## src/rtl/param_alu_pkg.sv

```systemverilog
// Shared types for param_alu: opcode map, sequencing states and result flags.
package param_alu_pkg;

  typedef enum logic [3:0] {
    OP_ADD = 4'd0,  OP_SUB = 4'd1,  OP_AND = 4'd2,  OP_OR  = 4'd3,
    OP_XOR = 4'd4,  OP_NOT = 4'd5,  OP_SHL = 4'd6,  OP_SHR = 4'd7,
    OP_SAR = 4'd8,  OP_ROL = 4'd9,  OP_ROR = 4'd10, OP_INC = 4'd11,
    OP_DEC = 4'd12, OP_SLT = 4'd13, OP_MUL = 4'd14, OP_DIV = 4'd15
  } opcode_t;

  typedef enum logic [1:0] {
    ST_IDLE = 2'd0,
    ST_CALC = 2'd1,
    ST_DONE = 2'd2
  } state_t;

  typedef struct packed {
    logic carry;
    logic overflow;
    logic zero;
    logic negative;
  } flags_t;

  function automatic logic isMulDiv(input logic [3:0] op);
    return (op == OP_MUL) || (op == OP_DIV);
  endfunction

endpackage

```

## src/rtl/param_alu_if.sv

```systemverilog
// Operand/result handshake bundle between the register file, param_alu and writeback.
interface param_alu_if #(
  parameter int WIDTH = 8
);
  logic             in_valid;
  logic             in_ready;
  logic [3:0]       opcode;
  logic [WIDTH-1:0] A;
  logic [WIDTH-1:0] B;
  logic             out_valid;
  logic             out_ready;
  logic [WIDTH-1:0] result;
  logic [WIDTH-1:0] result_hi;
  logic             carry;
  logic             overflow;
  logic             zero;
  logic             negative;

  modport master (
    output in_valid, opcode, A, B, out_ready,
    input  in_ready, out_valid, result, result_hi, carry, overflow, zero, negative
  );

  modport slave (
    input  in_valid, opcode, A, B, out_ready,
    output in_ready, out_valid, result, result_hi, carry, overflow, zero, negative
  );
endinterface

```

## src/rtl/param_alu_muldiv.sv

```systemverilog
// Iterative engine: shift-add unsigned multiply and restoring unsigned divide, one bit per cycle.
module param_alu_muldiv #(
  parameter int WIDTH = 8,
  parameter int SHW   = $clog2(WIDTH)
) (
  input  logic             clk,
  input  logic             reset,
  input  logic             enable,
  input  logic             start,
  input  logic             isDiv,
  input  logic [WIDTH-1:0] a,
  input  logic [WIDTH-1:0] b,
  output logic             busy,
  output logic             done,
  output logic [WIDTH-1:0] result,
  output logic [WIDTH-1:0] result_hi,
  output logic             carry,
  output logic             overflow
);
  localparam int MSB = WIDTH - 1;

  logic [WIDTH-1:0] hiQ, loQ, opQ, hiD, loD, shifted;
  logic [WIDTH:0]   addSum;
  logic             isDivQ, busyQ, doneQ, geq;
  logic [SHW-1:0]   cntQ;

  // hi:lo is the product accumulator for MUL, remainder:quotient for DIV.
  always_comb begin
    hiD     = hiQ;
    loD     = loQ;
    addSum  = {1'b0, hiQ} + (loQ[0] ? {1'b0, opQ} : '0);
    shifted = {hiQ[MSB-1:0], loQ[MSB]};
    geq     = ({hiQ[MSB], shifted} >= {1'b0, opQ});
    if (isDivQ) begin
      hiD = geq ? (shifted - opQ) : shifted;
      loD = {loQ[MSB-1:0], geq};
    end else begin
      hiD = addSum[WIDTH:1];
      loD = {addSum[0], loQ[MSB:1]};
    end
  end

  always_ff @(posedge clk or negedge reset) begin
    if (!reset) begin
      hiQ    <= '0;
      loQ    <= '0;
      opQ    <= '0;
      isDivQ <= 1'b0;
      busyQ  <= 1'b0;
      doneQ  <= 1'b0;
      cntQ   <= '0;
    end else if (enable) begin
      doneQ <= 1'b0;
      if (start) begin
        hiQ    <= '0;
        loQ    <= a;
        opQ    <= b;
        isDivQ <= isDiv;
        busyQ  <= 1'b1;
        cntQ   <= SHW'(WIDTH - 1);
      end else if (busyQ) begin
        hiQ  <= hiD;
        loQ  <= loD;
        cntQ <= cntQ - SHW'(1);
        if (cntQ == '0) begin
          busyQ <= 1'b0;
          doneQ <= 1'b1;
        end
      end
    end
  end

  assign busy      = busyQ;
  assign done      = doneQ;
  assign result    = loQ;
  assign result_hi = hiQ;
  assign carry     = !isDivQ && (hiQ != '0);
  assign overflow  = isDivQ && (opQ == '0);
endmodule

```

## src/rtl/param_alu.sv

```systemverilog
// Registered WIDTH-bit ALU with valid/ready on both sides.
// PARAM_ALU_MULDIV_EN adds the iterative MUL/DIV engine; without it opcodes 14/15 flag overflow.
//   state   | meaning
//   ST_IDLE | no result pending, ready for an operation
//   ST_CALC | MUL/DIV engine iterating, input stalled
//   ST_DONE | result registered, waiting for out_ready
module param_alu
  import param_alu_pkg::*;
#(
  parameter int WIDTH = 8,
  parameter int SHW   = $clog2(WIDTH)
) (
  input logic        clk,
  input logic        reset,
  input logic        enable,
  param_alu_if.slave bus
);
  localparam int MSB = WIDTH - 1;

  state_t           stateQ, stateD;
  logic             armedQ, inReady, accept, isMd, loadAlu, loadEng;
  logic [WIDTH-1:0] aluRes, resQ, hiQ;
  logic [WIDTH:0]   sum;
  logic [SHW-1:0]   shamt;
  flags_t           aluFlags, engFlags, flagsQ;
  logic             engBusy, engDone, engCarry, engOvf;
  logic [WIDTH-1:0] engRes, engHi;

`ifdef PARAM_ALU_MULDIV_EN
  localparam bit MULDIV_EN = 1'b1;

  param_alu_muldiv #(.WIDTH(WIDTH), .SHW(SHW)) uMulDiv (
    .clk       (clk),
    .reset     (reset),
    .enable    (enable),
    .start     (accept && isMd),
    .isDiv     (bus.opcode == OP_DIV),
    .a         (bus.A),
    .b         (bus.B),
    .busy      (engBusy),
    .done      (engDone),
    .result    (engRes),
    .result_hi (engHi),
    .carry     (engCarry),
    .overflow  (engOvf)
  );
`else
  localparam bit MULDIV_EN = 1'b0;

  assign engBusy  = 1'b0;
  assign engDone  = 1'b0;
  assign engRes   = '0;
  assign engHi    = '0;
  assign engCarry = 1'b0;
  assign engOvf   = 1'b0;
`endif

  // armedQ keeps in_ready low until the first edge after reset release.
  assign inReady = armedQ && !engBusy &&
                   ((stateQ == ST_IDLE) || ((stateQ == ST_DONE) && bus.out_ready));
  assign accept  = bus.in_valid && inReady && enable;
  assign isMd    = MULDIV_EN && isMulDiv(bus.opcode);

  always_comb begin
    aluRes   = '0;
    aluFlags = '0;
    sum      = '0;
    shamt    = bus.B[SHW-1:0];
    case (bus.opcode)
      OP_ADD: begin
        sum = {1'b0, bus.A} + {1'b0, bus.B};
        aluRes = sum[MSB:0];
        aluFlags.carry = sum[WIDTH];
        aluFlags.overflow = (bus.A[MSB] == bus.B[MSB]) && (sum[MSB] != bus.A[MSB]);
      end
      OP_SUB: begin
        sum = {1'b0, bus.A} - {1'b0, bus.B};
        aluRes = sum[MSB:0];
        aluFlags.carry = sum[WIDTH];
        aluFlags.overflow = (bus.A[MSB] != bus.B[MSB]) && (sum[MSB] != bus.A[MSB]);
      end
      OP_AND: aluRes = bus.A & bus.B;
      OP_OR:  aluRes = bus.A | bus.B;
      OP_XOR: aluRes = bus.A ^ bus.B;
      OP_NOT: aluRes = ~bus.A;
      OP_SHL: aluRes = bus.A << shamt;
      OP_SHR: aluRes = bus.A >> shamt;
      OP_SAR: aluRes = $unsigned($signed(bus.A) >>> shamt);
      OP_ROL: aluRes = (bus.A << shamt) | (bus.A >> (WIDTH - int'(shamt)));
      OP_ROR: aluRes = (bus.A >> shamt) | (bus.A << (WIDTH - int'(shamt)));
      OP_INC: begin
        sum = {1'b0, bus.A} + (WIDTH+1)'(1);
        aluRes = sum[MSB:0];
        aluFlags.carry = sum[WIDTH];
        aluFlags.overflow = !bus.A[MSB] && sum[MSB];
      end
      OP_DEC: begin
        sum = {1'b0, bus.A} - (WIDTH+1)'(1);
        aluRes = sum[MSB:0];
        aluFlags.carry = sum[WIDTH];
        aluFlags.overflow = bus.A[MSB] && !sum[MSB];
      end
      OP_SLT: aluRes = {{MSB{1'b0}}, ($signed(bus.A) < $signed(bus.B))};
      // Only reached as single-cycle ops when the engine is not built.
      OP_MUL, OP_DIV: aluFlags.overflow = 1'b1;
    endcase
    aluFlags.zero     = (aluRes == '0);
    aluFlags.negative = aluRes[MSB];
  end

  always_comb begin
    engFlags.carry    = engCarry;
    engFlags.overflow = engOvf;
    engFlags.zero     = (engRes == '0);
    engFlags.negative = engRes[MSB];
  end

  always_comb begin
    stateD  = stateQ;
    loadAlu = 1'b0;
    loadEng = 1'b0;
    case (stateQ)
      ST_IDLE: begin
        if (accept) begin
          stateD  = isMd ? ST_CALC : ST_DONE;
          loadAlu = !isMd;
        end
      end
      ST_CALC: begin
        if (enable && engDone) begin
          stateD  = ST_DONE;
          loadEng = 1'b1;
        end
      end
      ST_DONE: begin
        if (enable && bus.out_ready) begin
          if (accept) begin
            stateD  = isMd ? ST_CALC : ST_DONE;
            loadAlu = !isMd;
          end else begin
            stateD = ST_IDLE;
          end
        end
      end
      default: stateD = ST_IDLE;
    endcase
  end

  always_ff @(posedge clk or negedge reset) begin
    if (!reset) begin
      stateQ <= ST_IDLE;
      armedQ <= 1'b0;
      resQ   <= '0;
      hiQ    <= '0;
      flagsQ <= '0;
    end else begin
      stateQ <= stateD;
      armedQ <= 1'b1;
      if (loadAlu) begin
        resQ   <= aluRes;
        hiQ    <= '0;
        flagsQ <= aluFlags;
      end else if (loadEng) begin
        resQ   <= engRes;
        hiQ    <= engHi;
        flagsQ <= engFlags;
      end
    end
  end

  assign bus.in_ready  = inReady;
  assign bus.out_valid = (stateQ == ST_DONE);
  assign bus.result    = resQ;
  assign bus.result_hi = hiQ;
  assign bus.carry     = flagsQ.carry;
  assign bus.overflow  = flagsQ.overflow;
  assign bus.zero      = flagsQ.zero;
  assign bus.negative  = flagsQ.negative;
endmodule
```

## src/flat_wrapper.sv

```systemverilog
// flat-port wrapper written by rule: the top's interface ports become plain ports
module param_alu_flat import param_alu_pkg::*;
#(
  parameter int WIDTH = 8,
  parameter int SHW   = $clog2(WIDTH)
)
  (clk, reset, enable, bus_in_valid, bus_opcode, bus_A, bus_B, bus_out_ready, bus_in_ready, bus_out_valid, bus_result, bus_result_hi, bus_carry, bus_overflow, bus_zero, bus_negative);
  param_alu_if #(.WIDTH(WIDTH)) bus_i ();
  input logic clk;
  input logic reset;
  input logic enable;
  input wire logic [$bits(bus_i.in_valid)-1:0] bus_in_valid;
  input wire logic [$bits(bus_i.opcode)-1:0] bus_opcode;
  input wire logic [$bits(bus_i.A)-1:0] bus_A;
  input wire logic [$bits(bus_i.B)-1:0] bus_B;
  input wire logic [$bits(bus_i.out_ready)-1:0] bus_out_ready;
  output wire logic [$bits(bus_i.in_ready)-1:0] bus_in_ready;
  output wire logic [$bits(bus_i.out_valid)-1:0] bus_out_valid;
  output wire logic [$bits(bus_i.result)-1:0] bus_result;
  output wire logic [$bits(bus_i.result_hi)-1:0] bus_result_hi;
  output wire logic [$bits(bus_i.carry)-1:0] bus_carry;
  output wire logic [$bits(bus_i.overflow)-1:0] bus_overflow;
  output wire logic [$bits(bus_i.zero)-1:0] bus_zero;
  output wire logic [$bits(bus_i.negative)-1:0] bus_negative;
  assign bus_i.in_valid = bus_in_valid;
  assign bus_i.opcode = bus_opcode;
  assign bus_i.A = bus_A;
  assign bus_i.B = bus_B;
  assign bus_i.out_ready = bus_out_ready;
  assign bus_in_ready = bus_i.in_ready;
  assign bus_out_valid = bus_i.out_valid;
  assign bus_result = bus_i.result;
  assign bus_result_hi = bus_i.result_hi;
  assign bus_carry = bus_i.carry;
  assign bus_overflow = bus_i.overflow;
  assign bus_zero = bus_i.zero;
  assign bus_negative = bus_i.negative;
  param_alu #(.WIDTH(WIDTH), .SHW(SHW)) u_core (.clk(clk), .reset(reset), .enable(enable), .bus(bus_i));
endmodule
```

## config.mk

```make
export PLATFORM = ihp-sg13g2
export DESIGN_NAME = param_alu_flat
export DESIGN_NICKNAME = d
export VERILOG_FILES = /design/src/rtl/param_alu_pkg.sv /design/src/rtl/param_alu_if.sv /design/src/rtl/param_alu_muldiv.sv /design/src/rtl/param_alu.sv /design/src/flat_wrapper.sv
export SDC_FILE = /design/constraint.sdc
export NUM_CORES = 1
export LEC_CHECK = 0
export ABC_AREA = 1
export BUFFER_PORTS_ARGS = -buffer_cell sg13g2_buf_2
export CAP_MARGIN = 20
export CORE_MARGIN = 20
export CORE_UTILIZATION = 40
export CTS_BUF_LIST = sg13g2_buf_8
export CTS_CLUSTER_DIAMETER = 80
export DETAILED_ROUTE_END_ITERATION = 12
export PLACE_DENSITY = 0.63
export SLEW_MARGIN = 0
export SYNTH_ARGS = -nofsm -noshare
export SYNTH_HDL_FRONTEND = slang
export SYNTH_SLANG_ARGS = --single-unit
```

## constraint.sdc

```tcl
create_clock -name clk -period 3.89 [get_ports clk]
set_input_delay 0.1945 -clock clk [delete_from_list [all_inputs] [get_ports clk]]
set_output_delay 0.1945 -clock clk [all_outputs]
set_load 0.005 [all_outputs]
```

==> results of run 1 <==
==> cell usage in the layout, fill, tap and decap left out, types with 2 or more instances in the layout <==
cell type        instances
sg13g2_xor2_1            2
sg13g2_nor3_1           14
sg13g2_nor2b_2           5
sg13g2_o21ai_1          37
sg13g2_nor2b_1           7
sg13g2_nor3_2            2
sg13g2_xnor2_1           4
sg13g2_buf_2            38
sg13g2_nand3b_1          2
sg13g2_nand2_1         118
sg13g2_dfrbpq_1         13
sg13g2_mux2_1            3
sg13g2_buf_1            17
sg13g2_nand2_2          25
sg13g2_a21oi_2           4
sg13g2_nor2_2           21
sg13g2_nor2_1           61
sg13g2_tielo             8
sg13g2_nand2b_1         10
sg13g2_and2_1            4
sg13g2_inv_2            14
sg13g2_nand3_1          46
sg13g2_buf_8             3
sg13g2_a21oi_1          43
sg13g2_inv_4             7
sg13g2_inv_1            58
sg13g2_a21o_1            3
sg13g2_a22oi_1          14
==> per-stage QoR <==
stage	hold WS, ns	area (um^2)
after floorplan	0.274	5370
after global placement	0.293	5470
after detailed placement	0.294	5470
after CTS	0.282	5540
after global routing	0.283	5540
final	0.284	5540
==> worst min-delay path by stage <==
stage                    startpoint                    to  slack (ns)
6_report              bus_out_ready      u_core.stateQ[1]        0.28
5_1_grt               bus_out_ready      u_core.stateQ[1]        0.28
4_1_cts                       reset  u_core.bus.result[2]        0.28
3_5_place_dp   u_core.bus.result[6]  u_core.bus.result[6]        0.29
3_3_place_gp   u_core.bus.result[0]  u_core.bus.result[0]        0.29
2_1_floorplan  u_core.bus.result[1]  u_core.bus.result[1]        0.27
==> power breakdown <==
part	total, mW	switching, mW	internal, mW
logic	0.216	0.135	0.0803
clock network	0.0893	0.0312	0.0576
registers	0.226	0.00965	0.216
total	0.531	0.176	0.354
==> area by class of cell <==
cell class | count | share of cell area (%)
Clock buffer | 3 | 1.28
Inverter | 78 | 8.81
Multi-Input combinational cell | 428 | 68.7
Tie cell | 9 | 1.18
Clock inverter | 1 | 0.0982
Sequential cell | 13 | 11.5
Timing Repair Buffer | 55 | 8.45
==> logic make-up (layout without fill, tap and decap cells) <==
group | Yosys count | in the layout
simple gates | 317 | 317
buf+inv | 103 | 137
compound gates | 102 | 102
flops | 13 | 13
xor+xnor | 6 | 6
mux | 3 | 3
other cells | 2 | 9
==> cell usage after synthesis <==
cell type / instances
sg13g2_nand2_1: 118
sg13g2_nor2_1: 61
sg13g2_inv_1: 57
sg13g2_nand3_1: 46
sg13g2_a21oi_1: 43
sg13g2_o21ai_1: 37
sg13g2_nand2_2: 25
sg13g2_nor2_2: 21
sg13g2_a22oi_1: 14
sg13g2_inv_2: 14
sg13g2_nor3_1: 14
sg13g2_dfrbpq_1: 13
sg13g2_buf_1: 12
sg13g2_nand2b_1: 10
sg13g2_buf_8: 7
sg13g2_inv_4: 7
sg13g2_nor2b_1: 7
sg13g2_buf_4: 5
sg13g2_nor2b_2: 5
sg13g2_a21oi_2: 4
sg13g2_and2_1: 4
sg13g2_xnor2_1: 4
sg13g2_a21o_1: 3
sg13g2_mux2_1: 3
sg13g2_nand3b_1: 2
sg13g2_nor3_2: 2
sg13g2_xor2_1: 2
sg13g2_a221oi_1: 1
sg13g2_buf_16: 1
sg13g2_nand4_1: 1
sg13g2_nor4_1: 1
sg13g2_tiehi: 1
sg13g2_tielo: 1
==> routing by layer <==
metal | share of wire (%) | up-vias | GRT usage (%) | wire length, um
Metal4 | 6.4 | 4 | 0.557 | 894
Metal3 | 44 | 147 | 12.5 | 6220
Metal1 | - | 1820 | - | -
Metal2 | 49 | 1648 | 19.3 | 6910
Metal5 | 0.12 | - | 0 | 17
==> critical path: stages <==
cell	delay (ns)
sg13g2_buf_2	0.06
sg13g2_buf_1	0.16
sg13g2_buf_1	0.21
sg13g2_inv_4	0.07
sg13g2_buf_1	0.11
sg13g2_a21oi_1	0.18
sg13g2_o21ai_1	0.10
sg13g2_nor2b_1	0.09
sg13g2_nor2_1	0.07
sg13g2_nand3_1	0.14
sg13g2_nor2b_2	0.10
sg13g2_nand2_2	0.07
sg13g2_nor2_2	0.06
sg13g2_nand2_2	0.05
sg13g2_nor2_2	0.05
sg13g2_nand2_1	0.07
sg13g2_nor2b_2	0.06
sg13g2_nand2_2	0.05
sg13g2_nand2_2	0.03
==> registers in the layout (all words and copies together), names as in the netlist <==
name / cells
u_core.armedQ: 1
u_core.stateQ: 1
u_core.bus.carry: 1
u_core.bus.zero: 1
u_core.bus.result: 7
u_core.bus.overflow: 1
u_core.bus.negative: 1
==> flow_metrics.env, run 1 <==
export IMPL_result_of_the_run="finished clean"
export IMPL_number_of_global_route_vias_before_repair=3530
export IMPL_worstSkewPairLatency_ns=0.13
export IMPL_grt_max_degree=9
export IMPL_dp_hpwl_um=12000
export IMPL_synth_top_area_cell="sg13g2_nand2_1"
export IMPL_synth_compound_area_share_pct=18.6
export IMPL_totalWireLength_um=14000
export IMPL_leakage_power_nw=450
export IMPL_chipWidth_um=155
export IMPL_cts_hold_buf=0
export IMPL_number_of_cells_on_the_worst_hold_path=3
export IMPL_setup_worst_path_class="primary input to flip-flop"
export IMPL_critical_path_arrival_ns=1.91
export IMPL_antenna_violating_nets_post_route=0
export IMPL_drt_initial_drc_count=229
export IMPL_cts_root_cell="sg13g2_buf_8"
export IMPL_net_count_reported_at_finish=613
export IMPL_globalplace_congestion=0.556
export IMPL_final_max_slew_viol_count=0
export IMPL_dieArea_mm2=0.0241
export IMPL_setup_worst_path_start_class="primary input"
export IMPL_layout_drive_gt1_share_pct=20.3
export IMPL_final_core_util_pct=44.1
export IMPL_timing_rr_start="u_core.stateQ[1]"
export IMPL_drtPass1Iterations=5
export IMPL_maxSlewHeadroom_pct=79.3
export IMPL_avgRoutedWirePerCell_um=23.9
export IMPL_post_route_skew_ns=0.000457
export IMPL_synth_warnings=1
export IMPL_place_ws_ns=1.90
export IMPL_cts_resized=0
export IMPL_dpl_cell_count=583
export IMPL_r2r_end="u_core.bus.zero"
export IMPL_global_route_overflow_total=0
export IMPL_grt_setup_unrepaired="no"
export IMPL_period_minus_slack_ns=1.90
export IMPL_p_total_mw=0.531
export IMPL_worst_setup_path_startpoint="bus_B[0]"
export IMPL_cts_repair_timing_setup_buffer_count=0
export IMPL_synthTopCellsByArea="sg13g2_nand2_1 16%, sg13g2_dfrbpq_1 12%, sg13g2_nor2_1 8.3%"
export IMPL_synth_cells=546
export IMPL_post_synth_cell_area_avg_um2=9.74
export IMPL_netlist_area_mm2=0.00532
export IMPL_synth_mux_area_fraction_pct=1.02
export IMPL_grt_antenna_before_repair=0
export IMPL_cap_viol_max_count=0
export IMPL_postSynthRegisterBits=13
export IMPL_multi_input_area_mm2=0.00381
export IMPL_vdd_drop_max_mv=3.27
export IMPL_clock_tree_buffer_depth=2
export IMPL_register_area_um2=637
export IMPL_finalSetupViolCount=0
export IMPL_min_delay_path_class="primary input to flip-flop"
export IMPL_detail_route_drc_violations=0
export IMPL_cts_tree="built"
export IMPL_synth_xor_xnor_area_share_pct=1.64
export IMPL_area_growth_synth_to_final_pct=4.23
export IMPL_initial_utilization_pct=42.3
export IMPL_well_tap_cells=0
export IMPL_core_region_area_mm2=0.0126
export IMPL_netlist_cell_type_count=33
export IMPL_vias=3619
export IMPL_tns_ns=0
export IMPL_worst_slew_pin_transition_ns=0.519
export IMPL_port_buffer_count=38
export IMPL_fillers=868
export IMPL_cts_inserted_buffers=3
export IMPL_required_ns=3.90
export IMPL_crit_path_max_fanout=8
export IMPL_worst_slack_ns=1.99
export IMPL_r2r_slack_ns=2.34
export IMPL_yosys_area_share_simple_pct=50.4
export IMPL_die_height_um=155
export IMPL_fanout_violations=0
export IMPL_grt_first_pass_wirelength_um=22100
export IMPL_synth_yosys_seq_area_share_pct=12.0
export IMPL_reg2regPathDepth=17
export IMPL_critPathCapture="u_core.bus.zero"
export IMPL_final_period_utilization_pct=48.7
export IMPL_power_density_mw_per_mm2=95.8
export IMPL_global_route_usage_total_pct=7.87
export IMPL_io_pin_count=47
export IMPL_achievable_frequency_ghz=0.528
export IMPL_synth_top_cell_area_share_pct=16.1
export IMPL_via_per_inst=6.17
export IMPL_end_kind="flip-flop"
export IMPL_synth_comb_area_leader="simple AND/OR/NAND/NOR gates"
export IMPL_cts_htree_levels=1
export IMPL_rows=29
export IMPL_worst_setup_hold_path_clk_slew_ns=0.03
export IMPL_n_diodes=0
export IMPL_timing_final_hold_violations=0
export IMPL_final_cell_count_no_fill=587
export IMPL_cts_sink_count=13
No activity file was read; power rests on OpenSTA's default activity.
==> run 2, diff against run 1 <==
- clock period: 3.89 -> 2 ns (I/O delays scaled with it)
==> run 2 against run 1 <==
- routed wire length is 2.4% lower
- combinational power is 94% higher
- core utilization is 0.17 points higher
- critical path depth is 1 lower
- flip-flop and latch count stayed put
- register-to-register slack worse by 1.7 ns
- global-route usage is 0.17 points lower
- via count is 0.55% lower
- worst hold slack worse by 0.095 ns
- critical path type unchanged
- largest cell class unchanged
==> flow_metrics.env, run 2 (same netlist as run 1, synthesis figures left out) <==
export IMPL_place_ws_ns=0.314
export IMPL_timing_final_hold_violations=0
export IMPL_critPathTopFamily="simple AND/OR/NAND/NOR gates"
export IMPL_dieArea_mm2=0.0241
export IMPL_post_route_skew_ns=0.00196
export IMPL_well_tap_cells=0
export IMPL_antenna_violating_nets_post_route=0
export IMPL_final_core_util_pct=44.3
export IMPL_final_cell_count_no_fill=590
export IMPL_grt_antenna_before_repair=0
export IMPL_clock_tree_buffer_depth=2
export IMPL_most_frequent_standard_cell_in_the_layout_excluding_fill_and_tap_cells="sg13g2_nand2_1"
export IMPL_worst_slew_pin_transition_ns=0.419
export IMPL_power_density_mw_per_mm2=185
export IMPL_path_cells="buf_2 -> buf_1 -> nand2_2 -> a21oi_2 -> nand2_2 -> nand3_1 -> nand2_2 -> nand2_2 -> nand2_1 -> nand2_2 -> nand3_1 -> nand2_2 -> nand2_1 -> nand3_1 -> nand2_1 -> nor2b_2 -> nand2_2 -> nand2_2"
export IMPL_grt_setup_unrepaired="no"
export IMPL_detail_route_drc_violations=0
export IMPL_cts_root_cell="sg13g2_buf_8"
export IMPL_result_of_the_run="finished clean"
export IMPL_cts_repair_timing_setup_buffer_count=0
export IMPL_die_height_um=155
export IMPL_grt_first_pass_wirelength_um=21600
export IMPL_global_route_usage_total_pct=7.69
export IMPL_cts_hold_buf=0
export IMPL_dpl_cell_count=586
export IMPL_detailroute_wirelength_metal4_um=865
export IMPL_final_max_slew_viol_count=0
export IMPL_final_period_utilization_pct=78.3
export IMPL_delay_contributed_by_the_slowest_stage_of_the_critical_path_ns=0.17
export IMPL_largest_register_ffs=7
export IMPL_required_ns=2.01
export IMPL_crit_path_top_delay_cell="sg13g2_buf_1"
export IMPL_global_route_overflow_total=0
export IMPL_worstSkewPairLatency_ns=0.13
export IMPL_leakage_power_nw=453
export IMPL_cts_sink_count=13
export IMPL_fanout_violations=0
export IMPL_io_pin_count=47
export IMPL_tns_ns=0
export IMPL_area_growth_synth_to_final_pct=4.64
export IMPL_globalplace_congestion=0.546
export IMPL_finalSetupViolCount=0
export IMPL_number_of_cells_on_the_critical_path=18
export IMPL_critical_path_buf_inv_count=2
export IMPL_chipWidth_um=155
export IMPL_setup_worst_path_class="primary input to flip-flop"
export IMPL_critical_path_most_common_cell="sg13g2_nand2_2"
export IMPL_cts_tree="built"
export IMPL_min_delay_path_class="primary input to asynchronous set/reset pin"
export IMPL_placement_cell_area_mm2=0.00549
export IMPL_setup_worst_path_start_class="primary input"
export IMPL_port_buffer_count=38
export IMPL_n_diodes=0
export IMPL_avgRoutedWirePerCell_um=23.2
export IMPL_layout_common_cells="118 x sg13g2_nand2_1, 61 x sg13g2_nor2_1, 58 x sg13g2_inv_1"
export IMPL_rows=29
export IMPL_cts_resized=0
export IMPL_final_area_mm2=0.00556
export IMPL_cts_htree_levels=1
export IMPL_worst_setup_hold_path_clk_slew_ns=0.03
export IMPL_drt_initial_drc_count=246
export IMPL_achievable_frequency_ghz=0.638
export IMPL_end_kind="flip-flop"
export IMPL_cap_viol_max_count=0
export IMPL_drtPass1Iterations=4
export IMPL_cts_inserted_buffers=3
export IMPL_initial_utilization_pct=42.3
export IMPL_vias=3599
export IMPL_core_region_area_mm2=0.0126
export IMPL_worst_slack_ns=0.434
export IMPL_number_of_global_route_vias_before_repair=3498
export IMPL_vdd_drop_max_mv=2.80
export IMPL_net_count_reported_at_finish=616
export IMPL_metal3_wire_length_um=6250
export IMPL_layout_drive_gt1_share_pct=20.2
export IMPL_critical_path_arrival_ns=1.58
export IMPL_via_per_inst=6.10
export IMPL_routedLengthmetal2_um=6560
export IMPL_reg2regPathDepth=17
export IMPL_totalWireLength_um=13700
export IMPL_period_minus_slack_ns=1.57
export IMPL_dp_hpwl_um=11800
export IMPL_maxSlewHeadroom_pct=83.3
export IMPL_crit_path_max_fanout=7
export IMPL_grt_max_degree=9
[run 2: changes by cell type in the layout (fill, tap and decap cells not counted), sizes merged]
cell,change
buf,+3
[run 2: final timing paths]
path / from / endpoint / slack (ns)
max in group asynchronous: reset / u_core.bus.result[0] / 1.51
setup reg to reg: u_core.stateQ[1] / u_core.bus.zero / 0.61
setup / recovery: bus_B[0] / u_core.bus.zero / 0.43
min in group clk: bus_out_ready / u_core.stateQ[1] / 0.19
hold / removal: reset / u_core.bus.result[3] / 0.19
hold reg to reg: u_core.bus.carry / u_core.bus.carry / 0.30
[run 2: cell type report]
| class | count | area, um^2 |
|---|---|---|
| Clock buffer | 3 | 70.8 |
| Clock inverter | 1 | 5.44 |
| Fill cell | 851 | 7010 |
| Inverter | 78 | 488 |
| Multi-Input combinational cell | 428 | 3810 |
| Sequential cell | 13 | 637 |
| Tie cell | 9 | 65.3 |
| Timing Repair Buffer | 58 | 490 |
[run 2: where the power goes]
part           internal, mW  switching, mW
Clock                 0.112         0.0633
Sequential            0.420         0.0163
Combinational         0.157          0.262
[run 2: routing by layer]
| metal | part of all wire [%] | GRT usage (%) |
|---|---|---|
| Metal2 | 48 | 18.5 |
| Metal3 | 46 | 12.7 |
| Metal5 | 0.20 | 0 |
| Metal4 | 6.3 | 0.230 |
[run 2: through the flow]
step	power (mW)	hold WS, ns
after floorplan	0.727	0.197
after detailed placement	0.855	0.297
after global placement	0.854	0.290
after CTS	1.03	0.188
after global routing	1.10	0.200
final	1.03	0.189
==> run 3, diff against run 2 <==
- PLACE_DENSITY: 0.63 -> 0.65
- clock period: 2 -> 1.3 ns (I/O delays scaled with it)
==> run 3 against run 2 <==
- the flow now finishes with violations (negative setup slack)
- worst setup slack lost 0.60 ns
- design area grew 35%
- core utilization grew 16 points
- global-route usage grew 1.6 points
- clock-buffer cell count is the same
- non-clock buffer count grew 189
- sequential power grew 55%
- clock skew grew 0.0013 ns
- sequential share of layout area shrank 3.0 points
- critical path depth shrank 1
- highest routed layer unchanged
==> flow_metrics.env, run 3 (same netlist as run 1, synthesis figures left out) <==
export IMPL_leakage_power_nw=355
export IMPL_net_count_reported_at_finish=805
export IMPL_crit_path_top_delay_cell="sg13g2_dfrbpq_2"
export IMPL_min_delay_path_class="primary input to asynchronous set/reset pin"
export IMPL_routedLengthmetal2_um=8290
export IMPL_grt_first_pass_wirelength_um=25800
export IMPL_period_minus_slack_ns=1.47
export IMPL_end_kind="flip-flop"
export IMPL_violated_checks="negative setup slack"
export IMPL_globalplace_congestion=0.567
export IMPL_chipWidth_um=155
export IMPL_timing_final_hold_violations=0
export IMPL_well_tap_cells=0
export IMPL_n_diodes=0
export IMPL_path_cells="inv_2 -> o21ai_1 -> nor2_2 -> nand2_1 -> nor2_1 -> nand2_1 -> nor2_1 -> nand3_1 -> nor2b_2 -> nand2_2 -> nor2_2 -> nand2_2 -> nor2_2 -> nand2_2 -> nor2b_2 -> nand2_2 -> nand2_2"
export IMPL_r2r_slack_ns=-0.17
export IMPL_result_of_the_run="finished, violations left"
export IMPL_metal3_wire_length_um=7250
export IMPL_combinationalPowerShare_pct=48.1
export IMPL_netSwitchingPower_mw=0.620
export IMPL_finalSetupViolCount=4
export IMPL_dieArea_mm2=0.0241
export IMPL_antenna_violating_nets_post_route=0
export IMPL_setup_worst_path_start_class="flip-flop"
export IMPL_global_route_overflow_total=0
export IMPL_fanout_violations=0
export IMPL_worst_slack_ns=-0.166
export IMPL_via_per_inst=5.73
export IMPL_r2r_end="u_core.bus.zero"
export IMPL_largest_register_ffs=7
export IMPL_io_pin_count=47
export IMPL_worst_setup_hold_path_clk_slew_ns=0.03
export IMPL_drtPass1Iterations=5
export IMPL_cts_htree_levels=1
export IMPL_die_height_um=155
export IMPL_critical_path_arrival_ns=1.48
export IMPL_cap_viol_max_count=0
export IMPL_dp_hpwl_um=14200
export IMPL_most_frequent_standard_cell_in_the_layout_excluding_fill_and_tap_cells="sg13g2_buf_1"
export IMPL_timing_rr_start="u_core.stateQ[1]"
export IMPL_core_region_area_mm2=0.0126
export IMPL_port_buffer_count=38
export IMPL_area_growth_synth_to_final_pct=41.6
export IMPL_final_max_slew_viol_count=0
export IMPL_achievable_frequency_ghz=0.682
export IMPL_grt_max_degree=9
export IMPL_dpl_cell_count=749
export IMPL_worstSkewPairLatency_ns=0.13
export IMPL_intPower_mw=1.22
export IMPL_required_ns=1.32
export IMPL_initial_utilization_pct=42.3
export IMPL_critical_path_most_common_cell="sg13g2_nand2_2"
export IMPL_finalHoldWorstSlack_ns=0.158
export IMPL_totalWireLength_um=17000
export IMPL_global_route_usage_total_pct=9.30
export IMPL_cts_inserted_buffers=3
export IMPL_number_of_global_route_vias_before_repair=4169
export IMPL_drt_initial_drc_count=388
export IMPL_power_share_clock_pct=15.1
export IMPL_post_route_skew_ns=0.00325
export IMPL_worst_slew_pin_transition_ns=0.245
export IMPL_reg2regPathDepth=17
export IMPL_crit_path_max_fanout=2
export IMPL_place_ws_ns=-0.314
export IMPL_cts_sink_count=13
export IMPL_maxSlewHeadroom_pct=90.2
export IMPL_detailroute_wirelength_metal4_um=1340
export IMPL_vias=4467
export IMPL_avgRoutedWirePerCell_um=21.8
export IMPL_grt_antenna_before_repair=0
export IMPL_route_top_layer_used="Metal5"
export IMPL_power_density_mw_per_mm2=245
export IMPL_clock_tree_buffer_depth=2
export IMPL_critPathTopFamily="simple AND/OR/NAND/NOR gates"
export IMPL_layout_common_cells="176 x sg13g2_buf_1, 104 x sg13g2_nand2_1, 58 x sg13g2_nor2_1"
export IMPL_critical_path_buf_inv_count=1
export IMPL_delay_contributed_by_the_slowest_stage_of_the_critical_path_ns=0.18
export IMPL_final_period_utilization_pct=113
export IMPL_seq_power_share_pct=36.7
export IMPL_cts_root_cell="sg13g2_buf_8"
export IMPL_layout_drive_gt1_share_pct=23.5
export IMPL_cts_hold_buf=0
export IMPL_detail_route_drc_violations=0
export IMPL_cts_tree="built"
export IMPL_grt_setup_unrepaired="yes"
export IMPL_switching_share_pct=33.6
export IMPL_vdd_drop_max_mv=6.27
export IMPL_final_cell_count_no_fill=779
export IMPL_setup_worst_path_class="flip-flop to flip-flop"
export IMPL_rows=29
[run 3: layout make-up]
cell class | count | area (um^2)
clock inverter | 1 | 5.44
multi-input combinational | 428 | 3930
inverter | 78 | 521
tie | 9 | 65.3
clock buffer | 3 | 70.8
fill | 776 | 5050
timing repair buffer | 247 | 2300
sequential | 13 | 639
[run 3: through the flow]
step / instance area [um^2] / utilization [%] / setup TNS (ns) / power (mW)
detailed placement: 6830 / 54.3 / -1.77 / 1.46
CTS: 7130 / 56.7 / -0.218 / 1.76
global route: 7530 / 59.9 / -0.875 / 1.95
global placement: 6830 / 54.3 / -1.32 / 1.44
floorplan: 5370 / - / 0 / 1.12
finish: 7530 / 59.9 / -0.286 / 1.84
[run 3: what timing repair did]
item,in CTS,in global routing
gates resized for setup,21,44
pin swaps,27,43
setup endpoints to repair,7,9
setup buffers,18,14
[run 3: power by group through the flow]
stage | Combinational, mW | Clock, mW | Sequential, mW
6_report | 0.887 | 0.279 | 0.677
5_1_grt | 0.970 | 0.297 | 0.684
4_1_cts | 0.808 | 0.280 | 0.676
3_5_place_dp | 0.778 | 0 | 0.679
3_3_place_gp | 0.759 | 0 | 0.677
2_1_floorplan | 0.443 | 0 | 0.677
[run 3: worst max path at each step]
stage / from / to / slack, ns / cells after the start
after floorplan: u_core.stateQ[1] / u_core.bus.zero / 0.004 / 17
after global placement: bus_A[1] / u_core.bus.zero / -0.29 / 17
after detailed placement: bus_A[1] / u_core.bus.zero / -0.31 / 17
after CTS: u_core.stateQ[1] / u_core.bus.zero / -0.12 / 17
after global routing: u_core.stateQ[1] / u_core.bus.zero / -0.23 / 17
final: u_core.stateQ[1] / u_core.bus.zero / -0.17 / 17
[run 3: metal layers]
metal   track usage [%]  vias up
Metal1                -     2207
Metal2             23.6     1994
Metal3             14.7      247
Metal4           0.0768       19
Metal5                0        -
[run 3: worst reg2reg max path, stage by stage, from the launching register on]
cell,delay [ns]
sg13g2_dfrbpq_2,0.18
sg13g2_inv_2,0.03
sg13g2_o21ai_1,0.09
sg13g2_nor2_2,0.12
sg13g2_nand2_1,0.07
sg13g2_nor2_1,0.06
sg13g2_nand2_1,0.06
sg13g2_nor2_1,0.08
sg13g2_nand3_1,0.14
sg13g2_nor2b_2,0.10
sg13g2_nand2_2,0.06
sg13g2_nor2_2,0.06
sg13g2_nand2_2,0.05
sg13g2_nor2_2,0.06
sg13g2_nand2_2,0.06
sg13g2_nor2b_2,0.06
sg13g2_nand2_2,0.05
sg13g2_nand2_2,0.03
